`config.mk`:
```
export PLATFORM = ihp-sg13g2
export DESIGN_NAME = bs_rr_arbiter_bcast_flat
export DESIGN_NICKNAME = d
export VERILOG_FILES = /design/src/rtl/bs_rr_arbiter_bcast_if.sv /design/src/rtl/bs_rr_arbiter_bcast.sv /design/src/flat_wrapper.sv
export SDC_FILE = /design/constraint.sdc
export NUM_CORES = 1
export LEC_CHECK = 0
export BUFFER_PORTS_ARGS = -buffer_cell sg13g2_buf_2
export CAP_MARGIN = 20
export CORE_ASPECT_RATIO = 1.5
export CORE_MARGIN = 17
export CORE_UTILIZATION = 53
export DETAILED_ROUTE_END_ITERATION = 12
export PLACE_DENSITY = 0.87
export SYNTH_ARGS = -nofsm -noshare
export SYNTH_HDL_FRONTEND = slang
export SYNTH_SLANG_ARGS = --single-unit
```
`constraint.sdc`:
```
create_clock -name clk -period 2.12 [get_ports clk]
set_clock_uncertainty 0.1 [all_clocks]
set_input_delay 0.53 -clock clk [delete_from_list [all_inputs] [get_ports clk]]
set_output_delay 0.53 -clock clk [all_outputs]
set_load 0.05 [all_outputs]
```
`src/rtl/bs_rr_arbiter_bcast_if.sv`:
```
// ---------------------------------------------------------------------------
// bs_rr_arbiter_bcast_if
// Packet bus between the arbiter and its FIFO-backed agents.
//
// Signals (drvrs agents, pckg_sz bits per packet):
//   pndng  [drvrs]           per-agent FIFO non-empty flag
//   D_pop  [drvrs*pckg_sz]   per-agent FIFO head data, agent i at [i*pckg_sz +: pckg_sz]
//   pop    [drvrs]           one-hot pop strobe back to the source FIFO
//   push   [drvrs]           push strobe(s) to the destination FIFO(s)
//   D_push [drvrs*pckg_sz]   delivered packet, replicated into every agent slice
//
// Modports:
//   master : the arbiter side (reads requests/data, drives strobes/data)
//   slave  : the agent side (drives requests/data, reads strobes/data)
// ---------------------------------------------------------------------------
interface bs_rr_arbiter_bcast_if #(
    parameter int drvrs   = 4,
    parameter int pckg_sz = 16
);

    logic [drvrs-1:0]         pndng;
    logic [drvrs*pckg_sz-1:0] D_pop;
    logic [drvrs-1:0]         pop;
    logic [drvrs-1:0]         push;
    logic [drvrs*pckg_sz-1:0] D_push;

    modport master (
        input  pndng,
        input  D_pop,
        output pop,
        output push,
        output D_push
    );

    modport slave (
        output pndng,
        output D_pop,
        input  pop,
        input  push,
        input  D_push
    );

endinterface

```
`src/rtl/bs_rr_arbiter_bcast.sv`:
```
// ---------------------------------------------------------------------------
// bs_rr_arbiter_bcast
// Shared packet bus arbiter for drvrs FIFO-backed agents. Each transaction
// arbitrates among agents with pending packets (round-robin or fixed
// priority), pops the winner's head packet and delivers it to the agent
// selected by the packet's ID field, to every other agent on the broadcast
// ID, or drops it when the ID names no agent.
//
// Parameters:
//   drvrs     number of agents (2..16)
//   pckg_sz   packet width in bits
//   id_w      destination ID width, ID = packet[pckg_sz-1 -: id_w]
//   broadcast ID value meaning "all agents except the source"
//   arb_mode  0 = round-robin, 1 = fixed priority (lowest index wins)
//
// Ports:
//   clk       system clock, rising edge
//   reset     asynchronous, active-low reset
//   agents    packet bus (master modport): pndng, D_pop in; pop, push, D_push out
//   busy      high whenever the FSM is not in IDLE
//   grant_id  index of the current or last granted agent
//   pkt_cnt   delivered packet count, wraps, a broadcast counts once
//   drop_cnt  dropped packet count, saturates at 8'hFF
// ---------------------------------------------------------------------------
module bs_rr_arbiter_bcast #(
    parameter int              drvrs     = 4,
    parameter int              pckg_sz   = 16,
    parameter int              id_w      = 8,
    parameter logic [id_w-1:0] broadcast = {id_w{1'b1}},
    parameter int              arb_mode  = 0
) (
    input  logic                     clk,
    input  logic                     reset,
    bs_rr_arbiter_bcast_if.master    agents,
    output logic                     busy,
    output logic [$clog2(drvrs)-1:0] grant_id,
    output logic [15:0]              pkt_cnt,
    output logic [7:0]               drop_cnt
);

    localparam int GW = $clog2(drvrs);

    typedef enum logic [1:0] {
        IDLE = 2'd0,
        POP  = 2'd1,
        PUSH = 2'd2
    } state_t;

    state_t               r_state;
    state_t               w_nextState;

    logic [GW-1:0]        r_rrPtr;
    logic [GW-1:0]        r_grant;
    logic [pckg_sz-1:0]   r_pkt;
    logic [pckg_sz-1:0]   r_dpush;
    logic [drvrs-1:0]     r_pop;
    logic [drvrs-1:0]     r_push;
    logic                 r_busy;
    logic [15:0]          r_pktCnt;
    logic [7:0]           r_dropCnt;

    logic [GW-1:0]        w_nextPtr;
    logic [GW-1:0]        w_nextGrant;
    logic [pckg_sz-1:0]   w_nextPkt;
    logic [pckg_sz-1:0]   w_nextDpush;
    logic [drvrs-1:0]     w_nextPop;
    logic [drvrs-1:0]     w_nextPush;
    logic [15:0]          w_nextPktCnt;
    logic [7:0]           w_nextDropCnt;

    logic [GW-1:0]        w_win;
    logic [GW-1:0]        w_idx;
    logic                 w_found;
    logic [pckg_sz-1:0]   w_head;
    logic [drvrs-1:0]     w_popVec;
    logic [drvrs-1:0]     w_uniVec;
    logic [drvrs-1:0]     w_bcVec;
    logic [id_w-1:0]      w_dest;

    assign w_dest = r_pkt[pckg_sz-1 -: id_w];

    // Winner selection. Round-robin scans upward starting one past the last
    // grant and wraps modulo drvrs, so the agent just served is tried last.
    // Fixed priority simply takes the lowest pending index.
    always_comb begin
        w_win   = '0;
        w_idx   = '0;
        w_found = 1'b0;
        if (arb_mode == 1) begin
            for (int k = 0; k < drvrs; k++) begin
                if (!w_found && agents.pndng[k]) begin
                    w_win   = GW'(k);
                    w_found = 1'b1;
                end
            end
        end else begin
            for (int k = 1; k <= drvrs; k++) begin
                w_idx = GW'((int'(r_rrPtr) + k) % drvrs);
                if (!w_found && agents.pndng[w_idx]) begin
                    w_win   = w_idx;
                    w_found = 1'b1;
                end
            end
        end
    end

    // Per-agent decode done with constant indices: the winner's head data and
    // its pop bit, the unicast destination bit, and the broadcast mask that
    // excludes the source agent.
    always_comb begin
        w_head   = '0;
        w_popVec = '0;
        w_uniVec = '0;
        w_bcVec  = '0;
        for (int k = 0; k < drvrs; k++) begin
            if (w_win == GW'(k)) begin
                w_head      = agents.D_pop[k*pckg_sz +: pckg_sz];
                w_popVec[k] = 1'b1;
            end
            w_uniVec[k] = (w_dest == id_w'(k));
            w_bcVec[k]  = (r_grant != GW'(k));
        end
    end

    // Next-state and next-output logic. All outputs are registered, so the
    // strobe that belongs to a state is computed on the edge entering it:
    // pop is loaded leaving IDLE so it is high throughout POP, push and the
    // counters are loaded leaving POP so they show up during PUSH.
    always_comb begin
        w_nextState   = r_state;
        w_nextPtr     = r_rrPtr;
        w_nextGrant   = r_grant;
        w_nextPkt     = r_pkt;
        w_nextDpush   = r_dpush;
        w_nextPop     = '0;
        w_nextPush    = '0;
        w_nextPktCnt  = r_pktCnt;
        w_nextDropCnt = r_dropCnt;
        case (r_state)
            IDLE: begin
                if (|agents.pndng) begin
                    w_nextState = POP;
                    w_nextPtr   = w_win;
                    w_nextGrant = w_win;
                    w_nextPkt   = w_head;
                    w_nextPop   = w_popVec;
                end
            end
            POP: begin
                w_nextState = PUSH;
                w_nextDpush = r_pkt;
                if (w_dest == broadcast) begin
                    w_nextPush   = w_bcVec;
                    w_nextPktCnt = r_pktCnt + 16'd1;
                end else if (|w_uniVec) begin
                    w_nextPush   = w_uniVec;
                    w_nextPktCnt = r_pktCnt + 16'd1;
                end else if (r_dropCnt != 8'hFF) begin
                    w_nextDropCnt = r_dropCnt + 8'd1;
                end
            end
            PUSH: begin
                w_nextState = IDLE;
            end
            default: begin
                w_nextState = IDLE;
            end
        endcase
    end

    // State and output registers. The reset pointer of drvrs-1 makes the
    // very first round-robin search start at agent 0.
    always_ff @(posedge clk or negedge reset) begin
        if (!reset) begin
            r_state   <= IDLE;
            r_rrPtr   <= GW'(drvrs - 1);
            r_grant   <= '0;
            r_pkt     <= '0;
            r_dpush   <= '0;
            r_pop     <= '0;
            r_push    <= '0;
            r_busy    <= 1'b0;
            r_pktCnt  <= '0;
            r_dropCnt <= '0;
        end else begin
            r_state   <= w_nextState;
            r_rrPtr   <= w_nextPtr;
            r_grant   <= w_nextGrant;
            r_pkt     <= w_nextPkt;
            r_dpush   <= w_nextDpush;
            r_pop     <= w_nextPop;
            r_push    <= w_nextPush;
            r_busy    <= (w_nextState != IDLE);
            r_pktCnt  <= w_nextPktCnt;
            r_dropCnt <= w_nextDropCnt;
        end
    end

    assign agents.pop    = r_pop;
    assign agents.push   = r_push;
    assign agents.D_push = {drvrs{r_dpush}};
    assign busy          = r_busy;
    assign grant_id      = r_grant;
    assign pkt_cnt       = r_pktCnt;
    assign drop_cnt      = r_dropCnt;

endmodule

```
`src/flat_wrapper.sv`:
```
// flat-port wrapper written by rule: the top's interface ports become plain ports
module bs_rr_arbiter_bcast_flat 
#(
    parameter int              drvrs     = 4,
    parameter int              pckg_sz   = 16,
    parameter int              id_w      = 8,
    parameter logic [id_w-1:0] broadcast = {id_w{1'b1}},
    parameter int              arb_mode  = 0
)
  (clk, reset, busy, grant_id, pkt_cnt, drop_cnt, agents_pndng, agents_D_pop, agents_pop, agents_push, agents_D_push);
  bs_rr_arbiter_bcast_if #(.drvrs(drvrs), .pckg_sz(pckg_sz)) agents_i ();
  input  logic clk;
  input  logic reset;
  output logic busy;
  output logic [$clog2(drvrs)-1:0] grant_id;
  output logic [15:0] pkt_cnt;
  output logic [7:0] drop_cnt;
  input wire logic [$bits(agents_i.pndng)-1:0] agents_pndng;
  input wire logic [$bits(agents_i.D_pop)-1:0] agents_D_pop;
  output wire logic [$bits(agents_i.pop)-1:0] agents_pop;
  output wire logic [$bits(agents_i.push)-1:0] agents_push;
  output wire logic [$bits(agents_i.D_push)-1:0] agents_D_push;
  assign agents_i.pndng = agents_pndng;
  assign agents_i.D_pop = agents_D_pop;
  assign agents_pop = agents_i.pop;
  assign agents_push = agents_i.push;
  assign agents_D_push = agents_i.D_push;
  bs_rr_arbiter_bcast #(.drvrs(drvrs), .pckg_sz(pckg_sz), .id_w(id_w), .broadcast(broadcast), .arb_mode(arb_mode)) u_core (.clk(clk), .reset(reset), .agents(agents_i), .busy(busy), .grant_id(grant_id), .pkt_cnt(pkt_cnt), .drop_cnt(drop_cnt));
endmodule
```
* Word level (Yosys, flattened, before mapping)
Index checks and enable logic that the tools add are counted.
** Operators by class
- Multiplexer cells :: 32
- Equal/unequal tests :: 12
- Bitwise logic cells :: 2
- $add $sub $neg :: 6
- Order comparisons :: 4
- Reductions and logical operators :: 17
** Operators by type and width (number)
- two-way mux 16 bit :: 6
- two-way mux 4 bit :: 5
- adder 16 x 1 -> 16 bit, second input constant :: 1
- == test 8 x 2 -> 1 bit, second input constant :: 2
- less-than comparator 2 x 3 -> 1 bit, second input constant :: 4
- two-way mux 1 bit :: 11
- two-way mux 2 bit :: 5
- adder 8 x 1 -> 8 bit, second input constant :: 1
- binary-select mux 1 bit (select 2 bit) :: 4
- == test 8 x 1 -> 1 bit, second input constant :: 1
- == test 8 bit, second input constant :: 1
- zero test 8 bit :: 1
- inequality test 8 bit, second input constant :: 1
- OR reduction 4 bit :: 2
- nonzero test 2 bit :: 3
- adder 2 x 1 -> 2 bit, second input constant :: 2
- adder 2 bit, second input constant :: 2
- == test 2 x 1 -> 1 bit, second input constant :: 2
- == test 2 bit, second input constant :: 2
- zero test 2 bit :: 2
- inequality test 2 bit, second input constant :: 2
- one-hot mux 2 bit (2 select lines) :: 1
- AND reduction 2 bit :: 2
- AND reduction 4 bit :: 1
- other kinds (4) :: 9
** Word-level totals
- Bits of input ports :: 70
- Register bits :: 71
- Output and inout bits :: 99
- Word-level logic and storage cells :: 83

* Logic depth before layout (Yosys ltp)
Gate-level depths: netlist (run 1).
- Depth after elaboration :: 18
- Depth in mapped cells :: 8
- Gate-level depth less buffers :: 6

* Worst setup path after synthesis (run 1)
OpenSTA, ideal clock, no wires.
- Path type :: input port to flip-flop
- Start :: in agents_pndng[1]
- End :: reg u_core.r_pkt[10]
- Library setup time :: 138 ps
- Required time :: 1882 ps
- Path slack :: 573 ps
- Arrival time :: 1309 ps
- Path buffers :: 3
- Stages :: 8
- Cell sequence :: and2_1 o21ai_1 buf_2 and3_1 buf_4 buf_8 o21ai_1 a221oi_1
** On the way
- Word-level cells in the longest chain between the ends :: 17
- Elaborated cells between the ends (all ways) :: 31
- Classes of those cells :: 3 x eq/ne; 19 x mux; 9 x reduce/logical
** Ends and longest elaborated chain
- start, declared :: RTL line flat_wrapper.sv:18 : input wire logic [$bits(agents_i.pndng)-1:0] agents_pndng;
- binary-select mux 1 bit (select 2 bit) :: RTL line bs_rr_arbiter_bcast.sv:99 : if (!w_found && agents.pndng[w_idx]) begin
- two-way mux 1 bit (not written as such) :: RTL line bs_rr_arbiter_bcast.sv:99
- two-way mux 1 bit :: RTL line bs_rr_arbiter_bcast.sv:99
- zero test 1 bit :: RTL line bs_rr_arbiter_bcast.sv:99
- logical AND 1 bit :: RTL line bs_rr_arbiter_bcast.sv:99
- two-way mux 1 bit :: RTL line bs_rr_arbiter_bcast.sv:99
- zero test 1 bit :: RTL line bs_rr_arbiter_bcast.sv:99
- logical AND 1 bit :: RTL line bs_rr_arbiter_bcast.sv:99
- two-way mux 1 bit :: RTL line bs_rr_arbiter_bcast.sv:99
- zero test 1 bit :: RTL line bs_rr_arbiter_bcast.sv:99
- logical AND 1 bit :: RTL line bs_rr_arbiter_bcast.sv:99
- two-way mux 2 bit :: RTL line bs_rr_arbiter_bcast.sv:99
- zero test 2 bit :: RTL line bs_rr_arbiter_bcast.sv:116 : if (w_win == GW'(k)) begin
- two-way mux 16 bit (4 in a row) :: RTL line bs_rr_arbiter_bcast.sv:116
- end signal, assigned :: RTL line bs_rr_arbiter_bcast.sv:189 : r_pkt <= w_nextPkt;
- end, declared :: RTL line bs_rr_arbiter_bcast.sv:54 : logic [pckg_sz-1:0] r_pkt;
Several ways; a longest one is shown, not always the timed one. The select of a mux whose other input is x is not followed.
A chain may end at the register's enable or synchronous reset.

* Worst setup path in the final report (run 1)
Ends and elaborated chain as after synthesis.

==> results of run 1 <==
-- state kept, by name, indices dropped and copies added (netlist names) --
register and flops:
u_core.agents.pop 4, u_core.r_dpush 16, u_core.pkt_cnt 16, u_core.r_state 2, u_core.busy 1, u_core.drop_cnt 8, u_core.agents.push 4, u_core.r_pkt 16
u_core.r_rrPtr 2, u_core.grant_id 2
-- kinds of logic after synthesis --
family | after synthesis | synth area share
AO/OA/AOI/OAI | 66 | 0.1074
XOR/XNOR | 22 | 0.04847
buffers and inverters | 89 | 0.1025
flip-flops | 71 | 0.5280
multiplexers | 17 | 0.04710
AND/OR/NAND/NOR | 120 | 0.1666
-- synth_stat cells (8+ instances only) --
cell type  count
nor2_1        29
mux2_1        16
a21oi_1       20
o21ai_1       23
xnor2_1       17
buf_1         60
dfrbpq_1      71
nand4_1       23
a221oi_1      16
and2_1         8
nand2_1       32
nand3_1        8
inv_1         20
-- worst max-delay path by stage --
stage                                         endpoint  slack (ns)  depth (start not counted)
after detailed placement  u_core.r_pkt[14]$_DFFE_PN0P_        0.26                          8
after global routing      u_core.r_pkt[14]$_DFFE_PN0P_        0.48                          8
after CTS                 u_core.r_pkt[14]$_DFFE_PN0P_        0.60                          8
after floorplan           u_core.r_pkt[10]$_DFFE_PN0P_        0.57                          8
final                     u_core.r_pkt[10]$_DFFE_PN0P_        0.58                          8
after global placement    u_core.r_pkt[14]$_DFFE_PN0P_        0.35                          8
-- power by group through the flow --
stage          combinational (mW)  sequential [mW]  clock, mW
2_1_floorplan                1.76             3.10          0
3_3_place_gp                 2.73             2.73          0
3_5_place_dp                 2.78             2.75          0
4_1_cts                      2.78             2.74      0.946
5_1_grt                      2.94             2.78       1.00
6_report                     2.77             2.73      0.928
-- cell type report --
class	count	share of cell area
inverter	20	0.01320
timing repair buffer	203	0.2165
clock buffer	17	0.04751
clock inverter	9	0.005939
multi-input combinational	225	0.2952
sequential	71	0.4217
-- per-layer routing --
layer,share of wire,up-vias,track usage
Metal5,0,-,0
Metal1,-,1653,-
Metal3,0.40,98,0.1288
Metal4,0.035,0,0.001121
Metal2,0.57,1393,0.2598
-- stage by stage --
stage / cell area [um2] / utilization / hold WS (ns) / instances / setup WS (ns)
3_3_place_gp: 7807 / 0.6505 / 0.1734 / 519 / 0.3451
2_1_floorplan: 6588 / - / 0.1863 / 385 / 0.5725
6_report: 8248 / 0.6872 / 0.1953 / 545 / 0.5830
3_5_place_dp: 7807 / 0.6505 / 0.1894 / 519 / 0.2572
4_1_cts: 8248 / 0.6872 / 0.1992 / 545 / 0.5980
5_1_grt: 8248 / 0.6872 / 0.2076 / 545 / 0.4768
-- critical path, stage by stage --
cell	delay [ns]
buf_2	0.08
and2_1	0.08
o21ai_1	0.16
and3_1	0.25
buf_2	0.15
buf_2	0.14
a21oi_1	0.09
a221oi_1	0.14
==> results.py, run 1 <==
metrics = {
    "outcome": {
        "status": "finished with violations",
        "violations": "fanout limit",
    },
    "logic_synthesis": {
        "syn_nets": 455,
        "synth_area_per_cell_um2": 17.11,
        "yosysSeqAreaShare": 0.5280,
        "netlist_instances": 385,
        "synth_area_um2": 6588,
        "synth_warnings": 1,
        "synth_top_area_share": 0.5280,
        "synth_cell_types": 32,
        "synth_top_flop_cell": "dfrbpq_1",
        "synth_area_leaders": "dfrbpq_1, buf_1, mux2_1, nand4_1, xnor2_1",
        "synth.largest_area_cell": "dfrbpq_1",
        "synth_seq_cells": 71,
    },
    "cts": {
        "cts_buffers": 17,
        "ctsResizeCount": 0,
        "clk_pin_slew_worst_paths_ns": 0.03,
        "tritoncts": "done",
        "ctsHoldBuffers": 0,
        "cts_max_level": 4,
        "clockRootBuffer": "buf_4",
        "clockBufferDepth": 2,
        "clk_latency_ns": 0.33,
        "cts.sinks": 71,
        "cts_setup_buffers": 0,
    },
    "global_route": {
        "grt_pass1_vias": 3212,
        "antenna_found_initial": 0,
        "grt_max_degree": 17,
        "grtUsageTotal": 0.09310,
        "grt_pass1_wl_um": 21940,
        "gr-total-overflow": 0,
    },
    "power_and_ir_drop": {
        "power_leakage_nw": 295.9,
        "powerDensity_nw_per_um2": 778.9,
        "clock_power_share": 0.144,
        "total_power_mw": 6.424,
        "p_comb_frac": 0.431,
        "p_int_mw": 3.886,
        "power.switching_mw": 2.538,
        "power_switching_share": 0.3951,
        "ir_drop_uv": 8272,
        "p_seq_frac": 0.425,
    },
    "routing": {
        "routed_via_density": 5.769,
        "drcViolationCount": 0,
        "wl_per_cell_um": 26.14,
        "ant_nets": 0,
        "drtIter0Drc": 190,
        "totalWireLength_um": 14240,
        "wl_metal3_um": 5634,
        "dr.pass1.iters": 4,
        "wl_metal4_um": 497,
        "vias": 3144,
        "wl_metal2_um": 8112,
    },
    "worst_setup_path": {
        "r2r_end": "u_core.r_pkt[10]$_DFFE_PN0P_",
        "rr_worst_depth": 7,
        "cp-end-kind": "register",
        "path_class": "in2reg",
        "worst_setup_path_start_kind": "input port",
        "rrSetupSlack_ns": 0.64,
        "cp.required_ns": 2.20,
        "crit_start": "agents_pndng[1]",
        "r2r-start": "u_core.r_rrPtr[0]$_DFFE_PN1P_",
        "crit_fanout": 8,
        "crit_arrival_ns": 1.62,
    },
    "placement": {
        "gp_congestion": 0.5667,
        "io_buffers": 168,
        "dpl.hpwl_um": 11880,
    },
    "floorplan": {
        "taps": 0,
        "start_util": 0.5489,
        "dieArea_um2": 21320,
        "die_w_um": 125.0,
        "coreArea_um2": 12000,
        "num_io_pins": 169,
        "rows": 35,
        "die_y_um": 170.6,
    },
    "finish": {
        "num_antenna_cells": 0,
        "multi_input_comb_area_um2": 2435,
        "fin_nets": 608,
        "n_fill_cell": 570,
        "mostFrequentLayoutCells": "buf_2, dfrbpq_1, nand2_1",
        "final_common_cell": "buf_2",
        "final-seq-area_um2": 3478,
        "drive_above_1_share": 0.3633,
        "area_delta_synth_final_pct": 25.20,
    },
    "min_path": {
        "hp-class": "reg2reg",
        "worstHoldStart": "u_core.pkt_cnt[4]$_DFFE_PN0P_",
        "whs_path_depth": 1,
        "min_to": "u_core.pkt_cnt[4]$_DFFE_PN0P_",
    },
    "timing": {
        "period_needed_ns": 1.537,
        "drv_slew": 0,
        "slew_headroom": 0.8541,
        "rsz0062_at_grt": "no",
        "setup-tns-final_ns": 0,
        "timing.final.crit_share": 0.7250,
        "hold_violations": 0,
        "max_freq_mhz": 650.6,
        "drv_fanout": 1,
        "setup_violations": 0,
        "worstMarginPinSlew_ns": 0.3659,
    },
    "run": {
        "cap_viol_max_count": 0,
    },
}
(Power assumes the default switching activity.)
==> run 2: changes to the inputs <==
--- a/config.mk
+++ b/config.mk
@@ -9,9 +9,9 @@
 export CAP_MARGIN = 20
 export CORE_ASPECT_RATIO = 1.5
 export CORE_MARGIN = 17
-export CORE_UTILIZATION = 53
+export CORE_UTILIZATION = 45
 export DETAILED_ROUTE_END_ITERATION = 12
-export PLACE_DENSITY = 0.87
+export PLACE_DENSITY = 0.79
 export SYNTH_ARGS = -nofsm -noshare
 export SYNTH_HDL_FRONTEND = slang
 export SYNTH_SLANG_ARGS = --single-unit
==> constraint.sdc (replaced) <==
create_clock -name clk -period 1.41 [get_ports clk]
set_clock_uncertainty 0.1 [all_clocks]
set_input_delay 0.3525 -clock clk [delete_from_list [all_inputs] [get_ports clk]]
set_output_delay 0.3525 -clock clk [all_outputs]
set_load 0.05 [all_outputs]
==> run 2 against run 1 <==
The run still ends with fanout limit unresolved. Critical path type is now reg2reg. Non-clock buffer count up 22. Clock power rose to 2.6 times the previous value. Worst hold slack got worse by 0.061 ns.
==> results.py, run 2 (synthesis gave the netlist of run 1 again) <==
metrics = {
    "worst_setup_path": {
        "r2r-start": "u_core.r_rrPtr[0]$_DFFE_PN1P_",
        "rr_worst_depth": 6,
        "worst_setup_path_start_kind": "register",
        "cp.required_ns": 1.45,
        "crit_fanout": 8,
        "crit_start": "u_core.r_rrPtr[0]$_DFFE_PN1P_",
        "path_class": "reg2reg",
        "crit_arrival_ns": 1.37,
        "cp-end-kind": "register",
    },
    "global_route": {
        "grt_pass1_wl_um": 23650,
        "grt_pass1_vias": 3394,
        "grt_max_degree": 17,
        "antenna_found_initial": 0,
        "gr-total-overflow": 0,
        "grtUsageTotal": 0.08818,
    },
    "placement": {
        "dpl.hpwl_um": 12570,
        "io_buffers": 168,
        "dp_slack_ns": -0.1186,
        "dp.cells": 539,
        "gp_congestion": 0.5516,
    },
    "routing": {
        "drtIter0Drc": 206,
        "routed_via_density": 5.810,
        "totalWireLength_um": 15140,
        "dr.pass1.iters": 4,
        "wl_per_cell_um": 26.70,
        "ant_nets": 0,
        "vias": 3294,
        "drcViolationCount": 0,
    },
    "finish": {
        "fin_nets": 630,
        "n_fill_cell": 681,
        "final-seq-area_um2": 3478,
        "drive_above_1_share": 0.3757,
        "final_common_cell": "buf_2",
        "mostFrequentLayoutCells": "buf_2, dfrbpq_1, buf_1",
        "multi_input_comb_area_um2": 2435,
        "area_delta_synth_final_pct": 34.51,
        "num_antenna_cells": 0,
        "fin_cells": 567,
    },
    "timing": {
        "setup_violations": 0,
        "drv_slew": 0,
        "max_freq_mhz": 753.3,
        "drv_fanout": 1,
        "slew_headroom": 0.9184,
        "fin_ws_ns": 0.08244,
        "worstMarginPinSlew_ns": 0.2045,
        "period_needed_ns": 1.328,
        "hold_violations": 0,
        "rsz0062_at_grt": "no",
        "timing.final.crit_share": 0.9415,
    },
    "floorplan": {
        "rows": 38,
        "die_y_um": 182.2,
        "num_io_pins": 169,
        "start_util": 0.4661,
        "coreArea_um2": 14130,
        "die_w_um": 132.8,
        "taps": 0,
        "dieArea_um2": 24190,
    },
    "power_and_ir_drop": {
        "powerDensity_nw_per_um2": 1223,
        "ir_drop_uv": 20390,
        "total_power_mw": 10.83,
        "power_leakage_nw": 405.3,
    },
    "cts": {
        "tritoncts": "done",
        "ctsResizeCount": 0,
        "ctsHoldBuffers": 0,
        "clockBufferDepth": 2,
        "cts_max_level": 4,
        "clk_pin_slew_worst_paths_ns": 0.03,
        "clk_latency_ns": 0.29,
        "cts_buffers": 17,
        "clockRootBuffer": "buf_8",
        "cts.sinks": 71,
        "cts_setup_buffers": 0,
    },
    "run": {
        "cap_viol_max_count": 0,
    },
    "outcome": {
        "violations": "fanout limit",
        "status": "finished with violations",
    },
    "min_path": {
        "worstHoldStart": "agents_D_pop[50]",
        "whs_path_depth": 3,
        "hp-class": "in2reg",
    },
}
==> run 2: routing by layer <==
metal / vias up / wire length (um) / GRT usage
Metal1: 1699 / - / -
Metal2: 1500 / 8534 / 0.2409
Metal3: 95 / 6085 / 0.1240
Metal4: 0 / 518 / 0.001334
Metal5: - / 0 / 0
==> run 2: power breakdown <==
part           internal [mW]  switching, mW
clock                   1.71          0.669
sequential              3.70          0.399
combinational           1.40           2.95
total                   6.81           4.02
==> run 2: metrics by stage <==
stage,hold WS (ns),utilization,area (um2),TNS (ns)
6_report,0.1347,0.6270,8862,0
5_1_grt,0.1052,0.6270,8862,0
4_1_cts,0.1187,0.6259,8847,0
3_5_place_dp,0.1740,0.5694,8049,-1.290
3_3_place_gp,0.1709,0.5689,8041,-0.8066
2_1_floorplan,0.1863,-,6588,0
==> run 2: area by class of cell <==
type / instances / share of cell area
sequential: 71 / 0.3925
timing repair buffer: 225 / 0.2303
multi-input combinational: 225 / 0.2748
inverter: 20 / 0.01229
clock inverter: 9 / 0.005528
clock buffer: 17 / 0.08456
==> run 2: path summary, 6_finish.rpt <==
check / to / slack, ns
hold / removal: u_core.r_pkt[2]$_DFFE_PN0P_ / 0.13
max in group asynchronous: u_core.agents.push[2]$_DFF_PN0_ / 0.44
hold reg to reg: u_core.pkt_cnt[15]$_DFFE_PN0P_ / 0.18
setup reg to reg: u_core.r_pkt[11]$_DFFE_PN0P_ / 0.08
min in group asynchronous: u_core.grant_id[1]$_DFFE_PN0P_ / 0.20
setup / recovery: u_core.r_pkt[11]$_DFFE_PN0P_ / 0.08
==> run 2: worst max-delay path, cell delays in order, from the launching register on <==
cell and delay [ns]:
dfrbpq_1 0.20, and2_1 0.09, o21ai_1 0.10, and3_1 0.26, buf_1 0.17, a21oi_1 0.10
a221oi_1 0.16
